The PDK used here is ASAP7 with modified .lib files: the timing, capacitance and power values were changed, while the .lef, .gds and wire RC files are unchanged. All results below are for the modified .lib, and differ from what the original PDK gives.

`config.mk`:
```
export PLATFORM = asap7
export DESIGN_NAME = bit_serializer_piso
export DESIGN_NICKNAME = d
export VERILOG_FILES = /design/src/rtl/bit_serializer_piso.sv
export SDC_FILE = /design/constraint.sdc
export NUM_CORES = 1
export LEC_CHECK = 0
export BUFFER_PORTS_ARGS = -buffer_cell BUFx2_ASAP7_75t_R
export CORE_MARGIN = 1
export CORE_UTILIZATION = 61
export CORNER = TC
export DETAILED_ROUTE_END_ITERATION = 8
export PLACE_DENSITY = 0.85
export SLEW_MARGIN = 20
export SYNTH_ARGS = -nofsm -noshare
export SYNTH_HDL_FRONTEND = slang
export SYNTH_SLANG_ARGS = --single-unit
export TC_NLDM_LIB_FILES = /design/modified/asap7sc7p5t_AO_RVT_TT_nldm_211120.lib /design/modified/asap7sc7p5t_INVBUF_RVT_TT_nldm_220122.lib /design/modified/asap7sc7p5t_OA_RVT_TT_nldm_211120.lib /design/modified/asap7sc7p5t_SIMPLE_RVT_TT_nldm_211120.lib /design/modified/asap7sc7p5t_SEQ_RVT_TT_nldm_220123.lib
```
`constraint.sdc`:
```
# times in ps, capacitances in fF
create_clock -name clk -period 650 [get_ports clk]
set_input_delay 65 -clock clk [delete_from_list [all_inputs] [get_ports clk]]
set_output_delay 65 -clock clk [all_outputs]
set_load 2 [all_outputs]
```
`src/rtl/bit_serializer_piso.sv`:
```
// bit_serializer_piso: parallel-in/serial-out shifter with a one-word holding buffer
// so that back-to-back words stream with no gap between them.
module bit_serializer_piso #(
    parameter int WIDTH     = 8,
    parameter bit MSB_FIRST = 1'b1
) (
    input  logic             clk,
    input  logic             reset,
    input  logic [WIDTH-1:0] in_data,
    input  logic             in_valid,
    output logic             in_ready,
    input  logic             bit_en,
    output logic             x_out,
    output logic             x_valid,
    output logic             word_done,
    output logic             busy
);
    localparam int CW = $clog2(WIDTH);
    localparam logic [CW-1:0] LAST = CW'(WIDTH - 1);

    typedef enum logic {IDLE, SHIFT} state_t;

    state_t           state;
    logic [WIDTH-1:0] hbuf;
    logic             hbuf_v;
    logic [WIDTH-1:0] sreg;
    logic [CW-1:0]    cnt;
    logic             consume;
    logic             last;
    logic             load;
    logic             accept;
    logic [WIDTH-1:0] shifted;

    assign in_ready = !hbuf_v;
    assign accept   = in_valid & !hbuf_v;
    assign consume  = (state == SHIFT) & bit_en;
    assign last     = consume & (cnt == LAST);
    assign load     = hbuf_v & ((state == IDLE) | last);
    assign shifted  = MSB_FIRST ? {sreg[WIDTH-2:0], 1'b0} : {1'b0, sreg[WIDTH-1:1]};
    assign x_valid  = (state == SHIFT);
    assign x_out    = x_valid & (MSB_FIRST ? sreg[WIDTH-1] : sreg[0]);
    assign busy     = (state == SHIFT) | hbuf_v;

    // accept and load are mutually exclusive: accept needs hbuf_v=0, load needs hbuf_v=1
    always_ff @(posedge clk or negedge reset) begin
        if (!reset) begin
            state     <= IDLE;
            hbuf      <= '0;
            hbuf_v    <= 1'b0;
            sreg      <= '0;
            cnt       <= '0;
            word_done <= 1'b0;
        end else begin
            word_done <= last;
            if (accept) begin
                hbuf   <= in_data;
                hbuf_v <= 1'b1;
            end
            if (load) begin
                sreg   <= hbuf;
                cnt    <= '0;
                hbuf_v <= 1'b0;
                state  <= SHIFT;
            end else if (last) begin
                state <= IDLE;
                cnt   <= '0;
            end else if (consume) begin
                sreg <= shifted;
                cnt  <= cnt + CW'(1);
            end
        end
    end
endmodule

```
`asap7_excerpts/config.mk`:
```
# Some lines of asap7/config.mk
# A value set with ?= is a default, which the design's own settings replace.
export DONT_USE_CELLS          = *x1p*_ASAP7* *xp*_ASAP7*
export DONT_USE_CELLS          += SDF* ICG*
export MIN_ROUTING_LAYER       ?= M2
export MIN_CLK_ROUTING_LAYER   ?= M4
export MAX_ROUTING_LAYER       ?= M7
```
`asap7_excerpts/tech.lef`:
```
# Some lines of asap7/lef/asap7_tech_1x_201209.lef
LAYER M2
  TYPE ROUTING ;
  DIRECTION HORIZONTAL ;
  WIDTH 0.018 ;
  PITCH 0.045 0.036 ;
END M2
LAYER M3
  TYPE ROUTING ;
  DIRECTION VERTICAL ;
  PITCH 0.036 ;
  WIDTH 0.018 ;
END M3
LAYER M4
  TYPE ROUTING ;
  DIRECTION HORIZONTAL ;
  PITCH 0.048 ;
  WIDTH 0.024 ;
END M4
LAYER M5
  TYPE ROUTING ;
  DIRECTION VERTICAL ;
  PITCH 0.048 ;
  WIDTH 0.024 ;
END M5
LAYER M6
  TYPE ROUTING ;
  DIRECTION HORIZONTAL ;
  PITCH 0.064 ;
  WIDTH 0.032 ;
END M6
LAYER M7
  TYPE ROUTING ;
  DIRECTION VERTICAL ;
  PITCH 0.064 ;
  WIDTH 0.032 ;
  TYPE ROUTING ;
  DIRECTION VERTICAL ;
END M7
# Some lines of asap7/lef/asap7sc7p5t_28_R_1x_220121a.lef
SITE asap7sc7p5t
  CLASS CORE ;
  SIZE 0.054 BY 0.270 ;
END asap7sc7p5t
```
`asap7_excerpts/setRC.tcl`:
```
# Some lines of asap7/setRC.tcl
# kohm/um and fF/um, for estimates until the routed wires are extracted.
set_layer_rc -layer M2 -resistance 4.62311E-02 -capacitance 1.84542E-01
set_layer_rc -layer M3 -resistance 3.63251E-02 -capacitance 1.53955E-01
set_layer_rc -layer M4 -resistance 2.03083E-02 -capacitance 1.89434E-01
set_layer_rc -layer M5 -resistance 1.93005E-02 -capacitance 1.71593E-01
set_layer_rc -layer M6 -resistance 1.18619E-02 -capacitance 1.76146E-01
set_layer_rc -layer M7 -resistance 1.25311E-02 -capacitance 1.47030E-01
set_wire_rc -signal -resistance 3.23151E-02 -capacitance 1.73323E-01
set_wire_rc -clock -resistance 5.13971E-02 -capacitance 1.44549E-01
```
`asap7_excerpts/modified/cells.lib`:
```
/* modified .lib: these are not the original PDK's values */
/* Excerpt of the modified library that the flow read. Cells: for some kinds of gate, the type with
   the most instances after synthesis of run 1. Some cells of the worst setup path after layout of
   run 1 are included. Delay tables are given for some arcs of that path, cut to the rows and
   columns near its slews and loads. Further tables are examples, with their first few index points
   only. All files have the units and conditions of the first. Everything else is left out. */
/* /design/modified/asap7sc7p5t_AO_RVT_TT_nldm_211120.lib (modified) */
library (asap7sc7p5t_AO_RVT_TT_nldm_211120) {
  delay_model : table_lookup;
  capacitive_load_unit (1,ff);
  leakage_power_unit : "1pW";
  time_unit : "1ps";
  voltage_unit : "1V";
  nom_voltage : 0.7;
  lu_table_template (delay_template_7x7_x1) {
    variable_1 : input_net_transition;
    variable_2 : total_output_net_capacitance;
  }
  power_lut_template (power_template_7x7_x1) {
    variable_1 : input_transition_time;
    variable_2 : total_output_net_capacitance;
  }
  cell (AO21x1_ASAP7_75t_R) {
    area : 0.08748;
    leakage_power () {
      value : 44.8932;
    }
    pin (Y) {
      direction : output;
      function : "(A1 * A2) + (B)";
      timing () {
        related_pin : "A1";
        timing_sense : positive_unate;
        timing_type : combinational;
        cell_rise (delay_template_7x7_x1) {
          index_1 ("5, 10, 20");
          index_2 ("0.72, 1.44");
          values ( \
            "14.9774, 17.917", \
            "15.9726, 18.9108", \
            "17.8006, 20.742" \
          );
        }
      }
      internal_power () {
        related_pin : "B";
        when : "(!A1 * !A2)";
        rise_power (power_template_7x7_x1) {
          index_1 ("5, 10, 20");
          index_2 ("0.72, 1.44");
          values ( \
            "0.0656968, 0.0683319", \
            "0.0629928, 0.065479", \
            "0.0603434, 0.0624388" \
          );
        }
      }
    }
    pin (A1) {
      direction : input;
      capacitance : 0.589387;
      rise_capacitance : 0.589387;
      fall_capacitance : 0.580328;
    }
    pin (A2) {
      direction : input;
      capacitance : 0.604221;
      rise_capacitance : 0.604221;
      fall_capacitance : 0.603787;
    }
    pin (B) {
      direction : input;
      capacitance : 0.604981;
      rise_capacitance : 0.598381;
      fall_capacitance : 0.604981;
    }
  }
}
/* /design/modified/asap7sc7p5t_INVBUF_RVT_TT_nldm_220122.lib (modified) */
library (asap7sc7p5t_INVBUF_RVT_TT_nldm_211120) {
  lu_table_template (delay_template_7x7_x1) {
    variable_1 : input_net_transition;
    variable_2 : total_output_net_capacitance;
  }
  cell (BUFx2_ASAP7_75t_R) {
    area : 0.0729;
    leakage_power () {
      value : 84.5841;
    }
    pin (Y) {
      direction : output;
      function : "A";
      timing () {
        related_pin : "A";
        timing_sense : positive_unate;
        timing_type : combinational;
        cell_rise (delay_template_7x7_x1) {
          index_1 ("20, 40, 80");
          index_2 ("1.44, 2.88");
          values ( \
            "19.9869, 22.9635", \
            "24.8662, 27.936", \
            "31.4779, 34.6392" \
          );
        }
      }
    }
    pin (A) {
      direction : input;
      capacitance : 0.534279;
      rise_capacitance : 0.534279;
      fall_capacitance : 0.53423;
    }
  }
  cell (INVx1_ASAP7_75t_R) {
    area : 0.04374;
    leakage_power () {
      value : 37.8575;
    }
    pin (Y) {
      direction : output;
      function : "!A";
      timing () {
        related_pin : "A";
        timing_sense : negative_unate;
        timing_type : combinational;
        cell_rise (delay_template_7x7_x1) {
          index_1 ("5, 10");
          index_2 ("0.72, 1.44, 2.88");
          values ( \
            "8.49579, 12.1047, 19.1579", \
            "10.7002, 14.2876, 21.2949" \
          );
        }
      }
    }
    pin (A) {
      direction : input;
      capacitance : 0.632327;
      rise_capacitance : 0.632327;
      fall_capacitance : 0.63204;
    }
  }
}
/* /design/modified/asap7sc7p5t_OA_RVT_TT_nldm_211120.lib (modified) */
library (asap7sc7p5t_OA_RVT_TT_nldm_211120) {
  lu_table_template (delay_template_7x7_x1) {
    variable_1 : input_net_transition;
    variable_2 : total_output_net_capacitance;
  }
  cell (OAI21x1_ASAP7_75t_R) {
    area : 0.11664;
    leakage_power () {
      value : 81.2493;
    }
    pin (Y) {
      direction : output;
      function : "(!A1 * !A2) + (!B)";
      timing () {
        related_pin : "A1";
        timing_sense : negative_unate;
        timing_type : combinational;
        cell_rise (delay_template_7x7_x1) {
          index_1 ("5, 10, 20");
          index_2 ("0.72, 1.44");
          values ( \
            "8.05865, 10.2815", \
            "9.24191, 11.4871", \
            "11.6963, 14.0579" \
          );
        }
      }
    }
    pin (A1) {
      direction : input;
      capacitance : 1.31263;
      rise_capacitance : 1.31263;
      fall_capacitance : 1.29452;
    }
    pin (A2) {
      direction : input;
      capacitance : 1.12395;
      rise_capacitance : 1.12395;
      fall_capacitance : 1.12386;
    }
    pin (B) {
      direction : input;
      capacitance : 1.47581;
      rise_capacitance : 1.47329;
      fall_capacitance : 1.47581;
    }
  }
}
/* /design/modified/asap7sc7p5t_SIMPLE_RVT_TT_nldm_211120.lib (modified) */
library (asap7sc7p5t_SIMPLE_RVT_TT_nldm_211120) {
  lu_table_template (delay_template_7x7_x1) {
    variable_1 : input_net_transition;
    variable_2 : total_output_net_capacitance;
  }
  power_lut_template (power_template_7x7_x1) {
    variable_1 : input_transition_time;
    variable_2 : total_output_net_capacitance;
  }
  cell (AND3x1_ASAP7_75t_R) {
    area : 0.08748;
    leakage_power () {
      value : 36.2736;
    }
    pin (Y) {
      direction : output;
      function : "(A * B * C)";
      timing () {
        related_pin : "A";
        timing_sense : positive_unate;
        timing_type : combinational;
        cell_rise (delay_template_7x7_x1) {
          index_1 ("5, 10");
          index_2 ("0.72, 1.44, 2.88");
          values ( \
            "24.3126, 28.511, 35.6912", \
            "25.7509, 30.0019, 37.0995" \
          );
        }
      }
      internal_power () {
        related_pin : "C";
        rise_power (power_template_7x7_x1) {
          index_1 ("5, 10, 20");
          index_2 ("0.72, 1.44, 2.88");
          values ( \
            "0.0682664, 0.0712442, 0.0744449", \
            "0.0660215, 0.0688629, 0.0720828", \
            "0.062712, 0.06529, 0.0668894" \
          );
        }
      }
    }
    pin (A) {
      direction : input;
      capacitance : 0.636935;
      rise_capacitance : 0.63623;
      fall_capacitance : 0.636935;
    }
    pin (B) {
      direction : input;
      capacitance : 0.597256;
      rise_capacitance : 0.597256;
      fall_capacitance : 0.584389;
    }
    pin (C) {
      direction : input;
      capacitance : 0.596473;
      rise_capacitance : 0.596473;
      fall_capacitance : 0.582419;
    }
  }
  cell (NAND2x1_ASAP7_75t_R) {
    area : 0.08748;
    leakage_power () {
      value : 31.0201;
    }
    pin (Y) {
      direction : output;
      function : "(!A) + (!B)";
    }
    pin (A) {
      direction : input;
      capacitance : 1.14861;
      rise_capacitance : 1.14861;
      fall_capacitance : 1.10661;
    }
    pin (B) {
      direction : input;
      capacitance : 1.14878;
      rise_capacitance : 1.14706;
      fall_capacitance : 1.14878;
    }
  }
  cell (NAND2x2_ASAP7_75t_R) {
    area : 0.1458;
    pin (Y) {
      direction : output;
      function : "(!A) + (!B)";
      timing () {
        related_pin : "B";
        timing_sense : negative_unate;
        timing_type : combinational;
        cell_rise (delay_template_7x7_x1) {
          index_1 ("80, 160, 320");
          index_2 ("1.44, 2.88, 5.76, 11.52");
          values ( \
            "19.7864, 25.0272, 33.1367, 45.3623", \
            "27.2564, 34.461, 45.5442, 62.714", \
            "38.741, 47.9221, 63.2797, 86.6992" \
          );
        }
      }
    }
    pin (A) {
      direction : input;
      capacitance : 2.22958;
      rise_capacitance : 2.22958;
      fall_capacitance : 2.14315;
    }
    pin (B) {
      direction : input;
      capacitance : 2.36584;
      rise_capacitance : 2.36424;
      fall_capacitance : 2.36584;
    }
  }
  cell (NOR3x2_ASAP7_75t_R) {
    area : 0.2916;
    leakage_power () {
      value : 95.5597;
    }
    pin (Y) {
      direction : output;
      function : "(!A * !B * !C)";
      timing () {
        related_pin : "A";
        timing_sense : negative_unate;
        timing_type : combinational;
        cell_rise (delay_template_7x7_x1) {
          index_1 ("5, 10");
          index_2 ("1.44, 2.88, 5.76");
          values ( \
            "11.5543, 15.2658, 22.4299", \
            "13.204, 16.8959, 24.2399" \
          );
        }
      }
    }
    pin (A) {
      direction : input;
      capacitance : 2.68948;
      rise_capacitance : 2.68948;
      fall_capacitance : 2.68156;
    }
    pin (B) {
      direction : input;
      capacitance : 2.63018;
      rise_capacitance : 2.52724;
      fall_capacitance : 2.63018;
    }
    pin (C) {
      direction : input;
      capacitance : 2.4263;
      rise_capacitance : 2.31208;
      fall_capacitance : 2.4263;
    }
  }
  cell (OR3x1_ASAP7_75t_R) {
    area : 0.08748;
    leakage_power () {
      value : 65.1991;
    }
    pin (Y) {
      direction : output;
      function : "(A) + (B) + (C)";
      timing () {
        related_pin : "A";
        timing_sense : positive_unate;
        timing_type : combinational;
        cell_rise (delay_template_7x7_x1) {
          index_1 ("5, 10, 20");
          index_2 ("0.72, 1.44");
          values ( \
            "11.8412, 14.5648", \
            "13.3326, 16.0511", \
            "15.8913, 18.6164" \
          );
        }
      }
    }
    pin (A) {
      direction : input;
      capacitance : 0.656575;
      rise_capacitance : 0.656575;
      fall_capacitance : 0.654247;
    }
    pin (B) {
      direction : input;
      capacitance : 0.613899;
      rise_capacitance : 0.601335;
      fall_capacitance : 0.613899;
    }
    pin (C) {
      direction : input;
      capacitance : 0.614216;
      rise_capacitance : 0.60048;
      fall_capacitance : 0.614216;
    }
  }
  cell (TIEHIx1_ASAP7_75t_R) {
    area : 0.04374;
    leakage_power () {
      value : 0.438416;
    }
    pin (H) {
      direction : output;
      function : "1";
    }
  }
  cell (XNOR2x2_ASAP7_75t_R) {
    area : 0.16038;
    leakage_power () {
      value : 141.922;
    }
    pin (Y) {
      direction : output;
      function : "(A * B) + (!A * !B)";
      timing () {
        related_pin : "A";
        timing_sense : positive_unate;
        timing_type : combinational;
        when : "B";
        cell_rise (delay_template_7x7_x1) {
          index_1 ("5, 10");
          index_2 ("1.44, 2.88");
          values ( \
            "17.205, 20.1086", \
            "18.1121, 21.0153" \
          );
        }
      }
    }
    pin (A) {
      direction : input;
      capacitance : 1.13801;
      rise_capacitance : 1.13302;
      fall_capacitance : 1.13801;
    }
    pin (B) {
      direction : input;
      capacitance : 1.10021;
      rise_capacitance : 1.10021;
      fall_capacitance : 0.977851;
    }
  }
}
/* /design/modified/asap7sc7p5t_SEQ_RVT_TT_nldm_220123.lib (modified) */
library (asap7sc7p5t_SEQ_RVT_TT_nldm_220123) {
  lu_table_template (delay_template_7x7) {
    variable_1 : input_net_transition;
    variable_2 : total_output_net_capacitance;
  }
  power_lut_template (passive_power_template_7x1) {
    variable_1 : input_transition_time;
  }
  cell (DFFASRHQNx1_ASAP7_75t_R) {
    area : 0.37908;
    leakage_power () {
      value : 167.362;
    }
    pin (QN) {
      direction : output;
      function : "IQN";
      timing () {
        related_pin : "CLK";
        timing_sense : non_unate;
        timing_type : rising_edge;
        cell_fall (delay_template_7x7) {
          index_1 ("20, 40");
          index_2 ("11.52, 23.04, 46.08");
          values ( \
            "134.199, 182.666, 276.519", \
            "141.308, 189.737, 283.535" \
          );
        }
      }
    }
    pin (CLK) {
      direction : input;
      capacitance : 0.546221;
      rise_capacitance : 0.546221;
      fall_capacitance : 0.544093;
      internal_power () {
        when : "(!D * !RESETN * !SETN * !QN)";
        rise_power (passive_power_template_7x1) {
          index_1 ("5, 10, 20");
          values ( \
            "0.224292, 0.221851, 0.217752" \
          );
        }
      }
    }
    pin (D) {
      direction : input;
      capacitance : 0.662781;
      rise_capacitance : 0.662781;
      fall_capacitance : 0.659331;
    }
    pin (RESETN) {
      direction : input;
      capacitance : 0.872952;
      rise_capacitance : 0.872952;
      fall_capacitance : 0.870042;
    }
    pin (SETN) {
      direction : input;
      capacitance : 1.27375;
      rise_capacitance : 1.27114;
      fall_capacitance : 1.27375;
    }
    ff (IQN,IQNN) {
      clear : "!SETN";
      clocked_on : "CLK";
      next_state : "!D";
      preset : "!RESETN";
    }
  }
}
```
Results with the modified .lib:
* The excerpt's cells in the synthesized netlist of run 1
** Instances and area
- DFFASRHQNx1 :: count 22, total area 8.340 µm²
- INVx1 :: count 19, total area 0.831 µm²
- AO21x1 :: count 12, total area 1.050 µm²
- AND3x1 :: count 11, total area 0.962 µm²
- OAI21x1 :: count 8, total area 0.933 µm²
- OR3x1 :: count 8, total area 0.700 µm²
- NAND2x1 :: count 3, total area 0.262 µm²
- BUFx2 :: count 3, total area 0.219 µm²
- NOR3x2 :: count 1, total area 0.292 µm²
- XNOR2x2 :: count 1, total area 0.160 µm²
- NAND2x2 :: count 1, total area 0.146 µm²
- TIEHIx1 :: count 1, total area 0.044 µm²
- types not in the excerpt (13) :: count 27, total area 3.076 µm²
- total :: count 117, total area 17.015 µm²

* Slew, load and delay along the final worst setup path of run 1
Loads are pin plus wire capacitance. Wire resistance can move a delay away from a plain table lookup.
** Start of the path
- Path type :: register to output
- Clock arrival at the launching flip-flop :: 43.1 ps
** Arcs
- DFFASRHQNx1 :: timing arc CLK to QN, edges rise to fall, wire delay to the input 0.0 ps, slew at the input 34.9 ps, load capacitance 17.72 fF, cell delay 163.7 ps, arrival at the output 206.8 ps
- NAND2x2 :: timing arc B to Y, edges fall to rise, wire delay to the input 0.5 ps, slew at the input 176.1 ps, load capacitance 5.10 fF, cell delay 44.5 ps, arrival at the output 251.8 ps
- BUFx2 :: timing arc A to Y, edges rise to rise, wire delay to the input 0.6 ps, slew at the input 51.6 ps, load capacitance 2.19 fF, cell delay 28.3 ps, arrival at the output 280.7 ps
** At the end point
- Data arrival time :: 280.9 ps
- Data required time :: 585.0 ps
- Path slack :: 304.1 ps

Results with the modified .lib:
==> results of run 1 <==
-- area by class of cell --
cell class,count,share of cell area (%)
sequential,22,42.2
clock buffer,3,1.11
tap,38,5.61
inverter,21,4.80
multi-input combinational,66,35.5
tie,22,4.87
timing repair buffer,16,5.91
-- registers in the layout (all words and copies together), names as in the netlist --
name and count:
hbuf_v 1, hbuf 8, sreg 8, cnt 3
word_done 1, x_valid 1
-- layout by cell type (no fill, tap or decap) --
master / synthesis / layout
TIEHIx1: 1 / 22
OR4x1: 6 / 6
AND4x1: 1 / 1
NAND2x1: 3 / 3
NOR2x1: 1 / 1
XNOR2x2: 1 / 1
AO32x1: 1 / 1
OR3x1: 8 / 8
OA21x2: 1 / 1
INVx1: 19 / 19
AND3x1: 11 / 11
INVx2: 2 / 2
AO21x1: 12 / 12
AND2x2: 1 / 1
BUFx2: 3 / 19
AO221x1: 7 / 7
AO21x2: 1 / 1
OAI21x1: 8 / 8
NAND2x2: 1 / 1
NOR3x2: 1 / 1
OAI22x1: 1 / 1
AOI21x1: 1 / 1
DFFASRHQNx1: 22 / 22
-- power breakdown --
part           switching, uW  total, uW  leakage, uW  internal [uW]
Combinational           27.6       47.0      0.00439           19.4
Sequential              19.6       69.1      0.00210           49.5
Clock                   12.5       15.6     0.000127           3.16
Total                   59.7        132      0.00662           72.1
-- cells by family (layout without fill, tap and decap cells) --
kind of cell | count (synthesis) | after routing
buffers and inverters | 28 | 40
AOI/OAI and AO/OA | 32 | 32
DFF | 22 | 22
xor gates and xnor gates | 1 | 1
other | 1 | 22
and+or+nand+nor | 33 | 33
-- final timing paths --
path,startpoint,end
setup reg to reg,hbuf_v,sreg[7]
hold / removal,reset,word_done
setup / recovery,hbuf_v,busy
min in group clk,in_data[7],hbuf[7]
max in group asynchronous,reset,x_valid
hold reg to reg,hbuf[7],hbuf[7]
-- metrics by stage --
stage               hold WS (ps)  instance area, um^2  instances  worst slack, ps
global placement            73.3                 19.5        185              339
global route                16.6                 19.7        188              293
detailed placement          74.2                 19.5        185              334
finish                      17.3                 19.7        188              304
floorplan                   38.5                 17.9        138              399
CTS                         17.7                 19.7        188              303
-- metal layers --
metal | up-vias | part of all wire, % | global-route usage, %
M7 | - | 0 | 0
M6 | 0 | 0 | 0
M5 | 0 | 3.7 | 2.66
M4 | 11 | 12 | 2.27
M3 | 84 | 46 | 12.6
M2 | 608 | 37 | 16.6
M1 | 448 | - | -
==> results.yml, run 1 <==
placement:
  hpwl_um: 206
  place_congestion: 0.516
  io_buffers: 16
power:
  total_power_uw: 132
  ir_drop_mv: 3.65
  p_leak_uw: 0.00662
  cellPowerDensity_nw_per_um2: 6670
synth:
  synth_adder_area_share_pct: 0
  netlist_area_um2: 17.0
  synthCells: 117
  yosysTopAreaCell: "DFFASRHQNx1"
  yosysMostFrequentCell: "DFFASRHQNx1"
  yosysUniqueCellTypes: 25
  synth_comb_area_leader: "compound AO/OA/AOI/OAI gates"
  synth_top_area_share_pct: 49.0
  synth-main-ff-cell: "DFFASRHQNx1"
  synth-simple-area-share_pct: 19.1
  yosysSeqAreaShare_pct: 49.0
  synthXorXnorAreaFrac_pct: 0.943
  yosys_warnings: 1
  postSynthAreaPerCell_um2: 0.145
  synth-compound-area-share_pct: 21.1
  yosys-top-cells-count: "DFFASRHQNx1, INVx1, AO21x1"
  async_reset_ff_share_pct: 100
  ys_top_cells_by_area: "DFFASRHQNx1, AO21x1, AO221x1"
  synth_seq_cells: 22
final_layout:
  nets: 164
  utilization_pct: 73.5
  nFillCells: 155
  insertedDiodeCount: 0
  seqCellArea_um2: 8.34
  multi_input_area_um2: 7.00
  area_growth_syn_to_layout_pct: 16.0
  drive_above_1_share_pct: 18.0
setup_path:
  cp.depth: 2
  worstSetupPathType: "reg2out"
  cp_cell_sequence: "NAND2x2 -> BUFx2"
  worstPathRequired_ps: 585
  crit_path_max_incr_delay_ps: 164
  cp_max_fo: 20
  arrival_ps: 281
  end_kind: "primary output"
  path_buf_inv: 1
  crit_family: "flip-flops"
  rr_worst_depth: 4
  reg2reg_slack_ps: 330
  startpoint_type: "flip-flop"
  critPathSlowestCell: "DFFASRHQNx1"
min_path:
  hp-class: "in2async"
clock_network:
  numCtsBuffers: 3
  hold_buffers: 0
  cts_setup_buffers: 0
  htreeDepth: 1
  cts.clk_slew.worst_paths_ps: 35
  clk_latency_ps: 43
  clkSinkCount: 22
  ctsResizeCount: 0
  root_buffer: "BUFx2"
  clockBufferDepth: 2
  tritoncts: "built"
timing:
  fmax_mhz: 2890
  setup_viol: 0
  hold_viol_final: 0
  fin_crit_ps: 346
  fin_tns_setup_ps: 0
  clock_skew_ps: 3.93
  drv_slew: 0
  finalCritPeriodShare_pct: 53.2
  worst_slew_pin_slew_ps: 216
  max_slew_margin_pct: 32.4
  rsz0062_at_grt: "false"
detailed_routing:
  dr_wl_m4_um: 33
  drc_errors: 0
  vias: 1151
  antenna_left: 0
  wl_per_cell_um: 1.42
  wl_m2_um: 99
  wirelength_um: 267
  drt_pass1_iterations: 4
  wl_m3_um: 123
  vias_per_cell: 6.12
  drt_iter0_drc: 64
job:
  drv_cap: 0
global_routing:
  grt_pass1_wl_um: 463
  grt_max_degree: 23
  grt_pass1_vias: 1065
  grtUsageTotal_pct: 6.88
  grt-ovfl-total: 0
floorplan:
  io_pins: 17
  dieArea_um2: 53.0
  dieWidth_um: 7.28
  start_util_pct: 63.3
  std_cell_rows: 19
  core_area_um2: 26.9
  die_h_um: 7.28
run_status:
  run_status: "completed"
Power figures use the tool's default switching activity.
==> inputs of run 2 (changes only) <==
--- a/config.mk
+++ b/config.mk
@@ -7,10 +7,10 @@
 export LEC_CHECK = 0
 export BUFFER_PORTS_ARGS = -buffer_cell BUFx2_ASAP7_75t_R
 export CORE_MARGIN = 1
-export CORE_UTILIZATION = 61
+export CORE_UTILIZATION = 51
 export CORNER = TC
 export DETAILED_ROUTE_END_ITERATION = 8
-export PLACE_DENSITY = 0.85
+export PLACE_DENSITY = 0.76
 export SLEW_MARGIN = 20
 export SYNTH_ARGS = -nofsm -noshare
 export SYNTH_HDL_FRONTEND = slang
==> constraint.sdc (replaced) <==
# times in ps, capacitances in fF
create_clock -name clk -period 290 [get_ports clk]
set_input_delay 29 -clock clk [delete_from_list [all_inputs] [get_ports clk]]
set_output_delay 29 -clock clk [all_outputs]
set_load 2 [all_outputs]
Results with the modified .lib:
==> run 2 against run 1 <==
Net effect: sequential power grew 100%; clock skew grew 1.4 ps; largest cell class unchanged; clock-buffer cell count grew 1; largest power group unchanged; critical path type is now reg2reg; worst hold slack lost 15 ps; power grew 140%; register-to-register slack lost 300 ps; critical path depth grew 2.
==> results.yml, run 2 (synthesized netlist as in run 1, its figures left out) <==
detailed_routing:
  wirelength_um: 299
  vias: 1221
  wl_per_cell_um: 1.47
  drt_iter0_drc: 65
  drc_errors: 0
  drt_pass1_iterations: 4
  antenna_left: 0
  vias_per_cell: 5.99
setup_path:
  worstSetupPathType: "reg2reg"
  reg2reg_slack_ps: 32
  r2r_end: "sreg[3]"
  startpoint_type: "flip-flop"
  end_kind: "flip-flop"
  r2r_start: "cnt[1]"
  arrival_ps: 283
  worstPathRequired_ps: 315
  cp_max_fo: 7
  rr_worst_depth: 4
timing:
  worst_slew_pin_slew_ps: 96.4
  drv_slew: 0
  finalCritPeriodShare_pct: 88.9
  setup_viol: 0
  fmax_mhz: 3880
  max_slew_margin_pct: 69.9
  rsz0062_at_grt: "false"
  fin_tns_setup_ps: 0
  clock_skew_ps: 5.29
  fin_crit_ps: 258
  hold_viol_final: 0
power:
  switching_power_uw: 140
  p_clk_share_pct: 13.2
  p_seq_share_pct: 44.2
  ir_drop_mv: 8.90
  p_int_uw: 171
  combPwrFrac_pct: 42.6
  swShare_pct: 45.0
  cellPowerDensity_nw_per_um2: 14900
  p_leak_uw: 0.00742
floorplan:
  start_util_pct: 52.4
  dieWidth_um: 7.78
  die_h_um: 7.78
  std_cell_rows: 21
  io_pins: 17
  dieArea_um2: 60.5
  core_area_um2: 32.5
clock_network:
  tritoncts: "built"
  clkSinkCount: 22
  htreeDepth: 1
  cts_setup_buffers: 0
  clk_latency_ps: 45
  numCtsBuffers: 3
  cts.clk_slew.worst_paths_ps: 38
  clockBufferDepth: 2
  root_buffer: "BUFx2"
final_layout:
  nets: 175
  drive_above_1_share_pct: 24.1
  insertedDiodeCount: 0
  mostFrequentLayoutCell: "BUFx2"
  layout_common_cells: "BUFx2, DFFASRHQNx1, TIEHIx1"
  final-instance-count-excl-fill: 204
  utilization_pct: 64.3
  area_growth_syn_to_layout_pct: 22.6
  top_regs: "hbuf x8, sreg x8, cnt x3"
global_routing:
  grt-ovfl-total: 0
  grt_pass1_vias: 1143
  grtUsageTotal_pct: 6.50
  grt_pass1_wl_um: 495
  grt_max_degree: 23
min_path:
  hold_depth: 2
  hp-class: "in2reg"
  min_from: "bit_en"
  min_to: "word_done"
placement:
  io_buffers: 16
  dp_cells: 195
  hpwl_um: 221
  place_congestion: 0.500
job:
  drv_cap: 0
run_status:
  run_status: "completed"
==> run 2: metal layers <==
layer,up-vias,global-route usage [%],wire (um)
M1,471,-,-
M2,647,14.0,102
M3,90,13.5,149
M4,13,2.45,38
M5,0,1.89,9
M6,0,0,0
M7,-,0,0
==> run 2: stage by stage <==
step / total power, uW / hold WS (ps) / setup slack (ps) / instance area (um^2)
final: 312 / 2.31 / 32.2 / 20.9
after detailed placement: 272 / 38.3 / 39.6 / 20.2
after global routing: 324 / 0.507 / 27.6 / 20.9
after global placement: 269 / 38.3 / 43.9 / 20.2
after floorplan: 247 / 2.55 / 39.1 / 17.9
after CTS: 312 / 1.00 / 33.9 / 20.7
==> run 2: what timing repair did <==
action | 4_1_cts | 5_1_grt
resized for setup | 0 | 0
hold buffers | 3 | 2
hold endpoints to repair | 23 | 2
==> run 2: layout make-up <==
type                            instances  area, um^2
Fill cell                             178        11.6
Tie cell                               22       0.962
Clock buffer                            4       0.335
Sequential cell                        22        8.34
Tap cell                               42        1.22
Multi-Input combinational cell         66        7.00
Inverter                               21       0.948
Timing Repair Buffer                   27        2.06
==> run 2: critical path, stage by stage, from the launching register on <==
cell	delay (ps)
DFFASRHQNx1	115
OR3x1	53
OR4x1	43
OAI21x1	7
AO221x1	19
==> run 2: how the worst max path moves through the flow <==
stage                     startpoint  endpoint
after global placement        cnt[1]   sreg[4]
after floorplan               cnt[2]   sreg[7]
after CTS                     cnt[1]   sreg[3]
after global routing          cnt[1]   sreg[4]
final                         cnt[1]   sreg[3]
after detailed placement      cnt[1]   sreg[2]
==> run 2: power by group through the flow <==
stage | clock network [uW] | registers (uW) | logic (uW)
floorplan | 0 | 142 | 105
global placement | 0 | 140 | 129
detailed placement | 0 | 140 | 131
CTS | 41.8 | 138 | 132
global route | 44.3 | 140 | 139
finish | 41.1 | 138 | 133
==> inputs of run 3 (changes only) <==
--- a/config.mk
+++ b/config.mk
@@ -7,10 +7,10 @@
 export LEC_CHECK = 0
 export BUFFER_PORTS_ARGS = -buffer_cell BUFx2_ASAP7_75t_R
 export CORE_MARGIN = 1
-export CORE_UTILIZATION = 51
+export CORE_UTILIZATION = 61
 export CORNER = TC
 export DETAILED_ROUTE_END_ITERATION = 8
-export PLACE_DENSITY = 0.76
+export PLACE_DENSITY = 0.85
 export SLEW_MARGIN = 20
 export SYNTH_ARGS = -nofsm -noshare
 export SYNTH_HDL_FRONTEND = slang
==> constraint.sdc (replaced) <==
# times in ps, capacitances in fF
create_clock -name clk -period 310 [get_ports clk]
set_input_delay 31 -clock clk [delete_from_list [all_inputs] [get_ports clk]]
set_output_delay 31 -clock clk [all_outputs]
set_load 2 [all_outputs]
Results with the modified .lib:
==> run 3 against run 2 <==
Net effect: register-to-register slack better by 16 ps; clock skew down 0.051 ps; non-clock buffer count down 2; final cell count down 2.9%; fmax down 1.6%; highest routed layer unchanged; power down 2.8%; sequential power about the same; routed wire length up 3.7%; flip-flop and latch count unchanged; worst hold slack worse by 0.92 ps; sequential share of layout area up 0.14 points; global-route usage up 1.4 points.
==> results.yml, run 3 (synthesized netlist as in run 1, its figures left out) <==
setup_path:
  reg2reg_slack_ps: 48
  cp_max_fo: 8
  startpoint_type: "flip-flop"
  arrival_ps: 289
  r2r_start: "cnt[1]"
  path_buf_inv: 0
  end_kind: "flip-flop"
  critPathSlowestCell: "DFFASRHQNx1"
  r2r_end: "sreg[6]"
  worstPathRequired_ps: 337
  rr_worst_depth: 3
  crit_family: "flip-flops"
  cp.depth: 3
  worstSetupPathType: "reg2reg"
  cp_cell_sequence: "NOR3x2 -> AO21x1 -> AO221x1"
  crit_path_max_incr_delay_ps: 116
global_routing:
  grt_pass1_wl_um: 525
  grt-ovfl-total: 0
  grtUsageTotal_pct: 7.91
  grt_pass1_vias: 1202
  grt_max_degree: 23
detailed_routing:
  antenna_left: 0
  drt_iter0_drc: 39
  drt_pass1_iterations: 4
  vias: 1237
  wirelength_um: 310
  drc_errors: 0
  wl_per_cell_um: 1.57
  vias_per_cell: 6.25
timing:
  fmax_mhz: 3820
  hold_slack_ps: 1.39
  fin_tns_setup_ps: 0
  max_slew_margin_pct: 68.8
  setup_viol: 0
  hold_viol_final: 0
  fin_crit_ps: 262
  clock_skew_ps: 5.24
  finalCritPeriodShare_pct: 84.5
  drv_slew: 0
  rsz0062_at_grt: "false"
  worst_slew_pin_slew_ps: 100
power:
  swShare_pct: 44.4
  p_int_uw: 168
  total_power_uw: 303
  cellPowerDensity_nw_per_um2: 14600
  p_clk_share_pct: 17.0
  ir_drop_mv: 6.81
  combPwrFrac_pct: 38.4
  p_seq_share_pct: 44.5
  switching_power_uw: 134
  p_leak_uw: 0.00760
final_layout:
  final_area_um2: 20.8
  top_regs: "hbuf x8, sreg x8, cnt x3"
  nets: 173
  insertedDiodeCount: 0
  area_growth_syn_to_layout_pct: 22.2
  layout_common_cells: "BUFx2, DFFASRHQNx1, TIEHIx1"
  nFillCells: 126
  multi_input_area_um2: 7.00
  seqCellArea_um2: 8.34
  drive_above_1_share_pct: 23.1
  mostFrequentLayoutCell: "BUFx2"
floorplan:
  io_pins: 17
  core_area_um2: 26.9
  dieArea_um2: 53.0
  die_h_um: 7.28
  std_cell_rows: 19
  start_util_pct: 63.3
  dieWidth_um: 7.28
placement:
  hpwl_um: 232
  place_congestion: 0.496
  io_buffers: 16
  postPlaceCellArea_um2: 20.0
clock_network:
  cts_setup_buffers: 0
  ctsResizeCount: 0
  htreeDepth: 1
  clk_latency_ps: 47
  tritoncts: "built"
  hold_buffers: 3
  clockBufferDepth: 2
  clkSinkCount: 22
  cts.clk_slew.worst_paths_ps: 42
  root_buffer: "BUFx2"
  numCtsBuffers: 3
min_path:
  min_to: "hbuf[3]"
  hp-class: "in2reg"
  hold_depth: 3
  min_from: "in_data[3]"
run_status:
  run_status: "completed"
job:
  drv_cap: 0
run 3: cell types whose count changed in the layout (fill, tap and decap cells not counted):
cell     previous run  this run
BUFx2              24        23
BUFx4f              1         0
BUFx16f             0         1
BUFx3               6         5
run 3: cell type report:
class / instances / area share (%)
flip-flops and latches: 22 / 40.1
well taps: 38 / 5.33
repair buffers: 25 / 9.12
inverters: 21 / 4.56
tie cells: 22 / 4.63
clock buffers: 4 / 2.59
multi-input cells: 66 / 33.7
run 3: how the worst max path moves through the flow:
stage               startpoint      end  slack [ps]
floorplan               cnt[2]  sreg[7]          59
CTS                     cnt[0]  sreg[3]          52
global placement        cnt[1]  sreg[2]          61
detailed placement      cnt[1]  sreg[1]          55
finish                  cnt[1]  sreg[6]          48
global route            cnt[0]  sreg[2]          44
run 3: worst min-delay path, cell delays in order:
cell and delay [ps]:
BUFx2 14, AND3x1 17, AO21x1 16
run 3: layer usage:
metal  GRT usage [%]  wire length [um]  up-vias
M1                 -                 -      467
M2              16.4               105      663
M3              17.0               160       95
M4              2.84                36       12
M5              2.41                 8        0
M6                 0                 0        0
M7                 0                 0        -
run 3: power groups by stage:
stage               clock (uW)  sequential, uW  combinational (uW)
floorplan                    0             132                98.2
global placement             0             136                 112
detailed placement           0             137                 114
CTS                       51.6             135                 115
global route              53.3             137                 123
finish                    51.6             135                 116
run 3: metrics by stage:
step | cells | setup WS [ps] | utilization [%]
after global routing | 198 | 43.9 | 77.4
final | 198 | 48.2 | 77.4
after CTS | 197 | 51.5 | 77.1
after detailed placement | 190 | 55.2 | 74.3
after global placement | 190 | 61.1 | 74.3
after floorplan | 138 | 59.1 | -
